File: config.mk
export PLATFORM = ihp-sg13g2
export DESIGN_NAME = pipe_hazard_ctrl
export DESIGN_NICKNAME = d
export VERILOG_FILES = /design/src/rtl/pipe_hazard_ctrl.sv
export SDC_FILE = /design/constraint.sdc
export NUM_CORES = 1
export LEC_CHECK = 0
export ABC_AREA = 1
export BUFFER_PORTS_ARGS = -buffer_cell sg13g2_buf_2
export CAP_MARGIN = 20
export CORE_AREA = 24 24 87 90
export CTS_CLUSTER_DIAMETER = 120
export DETAILED_ROUTE_END_ITERATION = 8
export DIE_AREA = 0 0 111 114
export PLACE_DENSITY = 0.68
export SKIP_CTS_REPAIR_TIMING = 1
export SYNTH_ARGS = -nofsm -noshare
export SYNTH_HDL_FRONTEND = slang
export SYNTH_SLANG_ARGS = --single-unit
File: constraint.sdc
create_clock -name clk -period 1.1 [get_ports clk]
set_input_delay 0.22 -clock clk [delete_from_list [all_inputs] [get_ports clk]]
set_output_delay 0.22 -clock clk [all_outputs]
set_load 0.05 [all_outputs]
File: src/rtl/pipe_hazard_ctrl.sv
// Hazard/stall scheduler for the 5-stage pipeline: PC/IF-ID/DE write enables, flush/bubble, divider sequencing.
// Optional build macro HAZARD_FORWARD_EN: when defined, only load-use against E stalls (E/M forwarding present).
module pipe_hazard_ctrl #(
  parameter int unsigned DIV_CYCLES = 32
) (
  input  logic       clk,
  input  logic       rst,
  input  logic [4:0] Drs,
  input  logic [4:0] Drt,
  input  logic       Duse_rs,
  input  logic       Duse_rt,
  input  logic [4:0] Ern,
  input  logic       Ew_rf,
  input  logic       Eload,
  input  logic       Ediv,
  input  logic       EisGoto,
  input  logic [4:0] Mrn,
  input  logic       Mw_rf,
  output logic       pc_wena,
  output logic       fd_wena,
  output logic       fd_flush,
  output logic       de_wena,
  output logic       de_bubble,
  output logic       div_start,
  output logic       div_busy
);

  typedef enum logic [1:0] {
    IDLE     = 2'd0,
    DIV_BUSY = 2'd1,
    DIV_DONE = 2'd2
  } state_t;

  localparam logic [7:0] CNT_LOAD = 8'(DIV_CYCLES - 1);

  state_t     state, state_nxt;
  logic [7:0] cnt, cnt_nxt;

  logic e_rs, e_rt, m_rs, m_rt, data_stall;

  // Register $0 is hardwired zero, so it never forms a dependency.
  assign e_rs = Duse_rs && (Drs != 5'd0) && Ew_rf && (Drs == Ern);
  assign e_rt = Duse_rt && (Drt != 5'd0) && Ew_rf && (Drt == Ern);
  assign m_rs = Duse_rs && (Drs != 5'd0) && Mw_rf && (Drs == Mrn);
  assign m_rt = Duse_rt && (Drt != 5'd0) && Mw_rf && (Drt == Mrn);

`ifdef HAZARD_FORWARD_EN
  logic unused_m_match;
  assign unused_m_match = m_rs ^ m_rt;
  assign data_stall     = Eload && (e_rs || e_rt);
`else
  logic unused_eload;
  assign unused_eload = Eload;
  // Without forwarding, the stall repeats until the producer has retired past M.
  assign data_stall   = e_rs || e_rt || m_rs || m_rt;
`endif

  always_ff @(posedge clk or posedge rst) begin
    if (rst) begin
      state <= IDLE;
      cnt   <= 8'd0;
    end else begin
      state <= state_nxt;
      cnt   <= cnt_nxt;
    end
  end

  always_comb begin
    state_nxt = state;
    cnt_nxt   = cnt;
    pc_wena   = 1'b1;
    fd_wena   = 1'b1;
    de_wena   = 1'b1;
    fd_flush  = 1'b0;
    de_bubble = 1'b0;
    div_start = 1'b0;
    div_busy  = 1'b0;
    case (state)
      IDLE: begin
        // Gate with rst so no start pulse escapes while the divider is held in reset.
        if (Ediv && !rst) begin
          div_start = 1'b1;
          pc_wena   = 1'b0;
          fd_wena   = 1'b0;
          de_wena   = 1'b0;
          state_nxt = DIV_BUSY;
          cnt_nxt   = CNT_LOAD;
        end else if (EisGoto) begin
          fd_flush  = 1'b1;
          de_bubble = 1'b1;
        end else if (data_stall) begin
          pc_wena   = 1'b0;
          fd_wena   = 1'b0;
          de_bubble = 1'b1;
        end
      end
      DIV_BUSY: begin
        div_busy = 1'b1;
        pc_wena  = 1'b0;
        fd_wena  = 1'b0;
        de_wena  = 1'b0;
        if (cnt == 8'd0) state_nxt = DIV_DONE;
        else             cnt_nxt   = cnt - 8'd1;
      end
      DIV_DONE: begin
        // Ediv is still high here; returning to IDLE lets the div leave E without a restart.
        state_nxt = IDLE;
      end
      default: state_nxt = IDLE;
    endcase
  end

endmodule
[Word-level counts from Yosys, hierarchy flattened]
Cells that the tools add are included.
Operators by class
  order comparisons: 0
  shift operators: 0
  multipliers: 0
  eq/ne operators: 8
  bitwise operators: 0
  mux-type cells: 22
  add/sub/neg operators: 1
  reductions and logical operators: 22
  div/mod/pow operators: 0
Operators by type and width (number)
  $eq 5x5->1: 4
  $mux 8: 2
  $pmux 8 s2: 1
  $mux 1: 14
  $logic_and 1x1->1: 11
  $reduce_bool 5->1: 2
  $logic_not 8->1: 1
  $sub 8x1->8 const B: 1
  $ne 2x2->1 const B: 3
  $mux 2: 2
  $pmux 1 s2: 2
  $pmux 2 s2: 1
  $logic_or 1x1->1: 3
  $reduce_and 3->1: 1
  $eq 2x1->1 const B: 1
  $logic_not 2->1: 1
  $reduce_and 2->1: 1
  $reduce_bool 2->1: 1
  $logic_not 1->1: 1
Word-level totals
  latch bits: 0
  logic and storage cells: 55
  memories kept: 0
  ROM bits: 0
  flip-flop bits (word level): 10
  RAM bits: 0

[Longest topological paths before layout]
  word-level depth: 11
  gate-level depth with buffers: 10

[Worst setup path after synthesis]
OpenSTA, ideal clock, no wires.
  path kind: input to output
  start point: input port Drs[3]
  end point: output port pc_wena
  path slack: -364 ps
  buffers on the path: 1
  stages on the path: 10
  data arrival time: 1244 ps
  cell sequence: nor2_1 -> nand3_1 -> nand2_1 -> nor2_1 -> nand2_1 -> nand2_1 -> nand2_1 -> nand2_1 -> a21oi_1 -> buf_1
Between the ends
  word-level cells in the longest chain between the ends: 11
Ends and longest elaborated chain
  start, declared: line 8  | input logic [4:0] Drs,
  $reduce_bool 5->1: line 42, 44
  $logic_and 1x1->1: line 42, 44
  $logic_and 1x1->1 (2 in a row): line 42  | assign e_rs = Duse_rs && (Drs != 5'd0) && Ew_rf && (Drs == Ern);
  $logic_or 1x1->1: line 55  | assign data_stall = e_rs || e_rt || m_rs || m_rt;
  $logic_or 1x1->1 (*) (2 in a row): line 55
  $mux 1 (*) (3 in a row)
  $pmux 1 s2 (*)
  end, declared: line 19  | output logic pc_wena,
Mark *: on every way between the ends. The rest lies on a longest branch, timed or not.

[Final worst setup path]
  start point: input port Drt[0]
  end point: output port fd_wena
Between the ends
  word-level cells in the longest chain between the ends: 11
Ends and longest elaborated chain
  start, declared: line 9  | input logic [4:0] Drt,
  $reduce_bool 5->1: line 43, 45
  $logic_and 1x1->1: line 43, 45
  $logic_and 1x1->1 (2 in a row): line 43  | assign e_rt = Duse_rt && (Drt != 5'd0) && Ew_rf && (Drt == Ern);
  $logic_or 1x1->1 (2 in a row): line 55
  $logic_or 1x1->1 (*): line 55
  $mux 1 (*): line 91  | end else if (data_stall) begin
  $mux 1 (*): line 88  | end else if (EisGoto) begin
  $mux 1 (*): line 81  | if (Ediv && !rst) begin
  $pmux 1 s2 (*): line 78  | case (state)
  end, declared: line 20  | output logic fd_wena,
Marked as above.

==> results.yml <==
run_status:
  run_status: "finished with violations"
  failed_checks: "negative setup slack"
setup_path:
  crit_type: "in -> out"
  regToRegSetupSlack_ps: 10
  worstPathCellList: "buf_2 -> xnor2_1 -> nand2_1 -> nor2_2 -> nand3_1 -> nand2_1 -> nand2_2 -> nand2_2 -> a21oi_2 -> buf_8"
  endpoint: "fd_wena"
  critPathTopFamily: "simple AND/OR/NAND/NOR gates"
  worstSetupStartpoint: "Drt[0]"
  cp_num_cells: 10
  crit-reg2reg-capture: "cnt[2]"
  r2r_path_start: "cnt[1]"
  critPathSlowestCell: "buf_8"
  worst-path-max-fanout: 3
  cp_slowest_stage_delay_ps: 110
  arrival_ps: 1000
  path_buf_inv: 2
  crit_required_ps: 880
  critPathLaunchType: "input port"
  reg2regPathDepth: 11
  type_of_destination_of_the_critical_path: "output port"
synth:
  yosys_register_bits: 10
  share_of_yosys_cell_area_claimed_by_the_top_area_cell_type: 0.3188
  mappedNetlistNets: 153
  synthesis.yosys.warnings: 1
  synth_flop_cell: "dfrbpq_1"
  syn_inst: 124
  synth.avg_cell_area_um2: 12.39
  post-synth-top-area-cell: "dfrbpq_1"
  synth.cell_area_um2: 1537
  ys_seq_area_frac: 0.3188
  ys_types: 16
  post_synth_main_area_contributors: "dfrbpq_1, xor2_1, nand2_1, nor2_1, xnor2_1"
timing:
  fin_crit_ps: 1221
  fmaxAchievable_ghz: 0.8189
  timing.setup.tns_ps: -340.6
  period_share: 1.110
  slew-limit-headroom: 0.9294
  rsz0062_at_grt: "true"
  worst_clock_skew_ps: 0.9691
  final-setup-viol-count: 3
  max_fanout_violation_count: 0
  finalWorstSetupSlack_ps: -121.1
  tightestPinTransition_ps: 177.1
  timing.final.hold_violations: 0
  timing_max_transition_violations_final: 0
detailed_routing:
  via_per_inst: 5.253
  drc_errors: 0
  starting_drc_count_in_detailed_routing: 46
  detail_route.wl_per_cell_um: 21.76
  drt-pass1-iter-count: 4
  drt-total-wl_mm: 3.874
  final_antenna_net_count: 0
  via_count: 935
global_route:
  vias_in_the_first_global_route: 931
  number_of_antenna_violations_at_the_first_check_in_global_routing: 0
  wire_length_of_the_first_global_routing_pass_mm: 5.256
  grtUsageTotal: 0.03796
  maximum_number_of_pins_on_one_net_before_global_route_repair: 8
  globalRouteOverflowTotal: 0
place:
  dp.final_hpwl_mm: 2.951
  portBuffers: 34
  replace_congestion: 0.5382
  pre_cts_slack_ps: -169.0
cells_and_area:
  layout.nets: 209
  most_common_cell_after_layout_fill_and_taps_aside: "buf_2"
  synthToLayoutAreaGrowth_pct: 49.70
  share_of_final_layout_standard_cells_stronger_than_drive_strength_1: 0.4213
  post-route-util: 0.6050
  layout_common_cells: "buf_2, nor2_2, buf_1"
  antenna_cells: 0
pwr:
  vdd_drop_max_mv: 2.521
  leakage_nw: 113.8
  power_density_nw_per_um2: 329.3
floorplan:
  rows: 16
  die_y_um: 114
  initial_util: 0.4041
  floorplan_die_area_um2: 12650
  tap-cell-count: 0
  io-pin-count: 36
  die_width_um: 111
  core_area_um2: 3803
clock_network:
  max_buffers_root_to_sink: 2
  tritoncts_num_sinks: 10
  clk_latency_ps: 160
  cts_tree: "done"
  depth_of_the_cts_h_tree: 1
  cts_root_buf: "buf_2"
  path_clk_slew_ps: 60
  numCtsBuffers: 3
min_path:
  hold_path_depth: 2
  hp-class: "reg -> reg"
job:
  maxCapViolations: 0
area by class of cell:
type,instances,area (µm²)
multi-input combinational,99,1047
inverter,14,78.02
sequential,10,497.1
timing repair buffer,52,651.4
fill,207,1502
clock buffer,3,27.22
routing by layer:
layer	global-route usage	wire (µm)	vias up
Metal4	0	63	0
Metal2	0.09834	2309	419
Metal1	-	-	499
Metal3	0.05882	1501	17
Metal5	0	0	-
stage by stage:
step / power [W] / hold slack (ps) / instances / instance area [µm²]
floorplan: 0.0005415 / 261.1 / 124 / 1569
global placement: 0.0005965 / 277.6 / 166 / 1920
detailed placement: 0.0005997 / 275.0 / 166 / 1920
CTS: 0.0007258 / 292.7 / 169 / 1947
global route: 0.0007821 / 318.5 / 178 / 2301
finish: 0.0007577 / 298.1 / 178 / 2301
worst min-delay path: stages (launching register included):
cell      delay, ps
dfrbpq_1        180
inv_1            60
a21oi_2          30
power by group:
part | switching, W | internal [W]
clock network | 0.0000734 | 0.0000543
logic | 0.0000621 | 0.0000882
registers | 0 | 0.000480
total | 0.000136 | 0.000622
logic make-up after synthesis:
group | share of synthesized area
AND/OR/NAND/NOR | 0.3719
XOR/XNOR | 0.2078
buffers and inverters | 0.05431
flip-flops | 0.3188
AO/OA/AOI/OAI | 0.04723
state kept, by name, summed over array words and instances, names as in the netlist:
| signal | cells |
|---|---|
| state | 2 |
| cnt | 8 |
Yosys cell counts, types with 3 or more instances:
| master | n |
|---|---|
| a21oi_1 | 4 |
| dfrbpq_1 | 10 |
| inv_1 | 14 |
| nand2_1 | 20 |
| nand2_2 | 3 |
| nand3_1 | 11 |
| nor2_1 | 20 |
| nor2_2 | 4 |
| nor2b_1 | 6 |
| o21ai_1 | 4 |
| xnor2_1 | 9 |
| xor2_1 | 13 |
worst min path at each step:
stage,start,to
2_1_floorplan,cnt[7],cnt[7]
3_3_place_gp,cnt[7],cnt[7]
3_5_place_dp,cnt[7],cnt[7]
4_1_cts,cnt[7],cnt[7]
5_1_grt,cnt[7],cnt[7]
6_report,cnt[7],cnt[7]
Note: power is estimated with default switching activity, not from simulation.
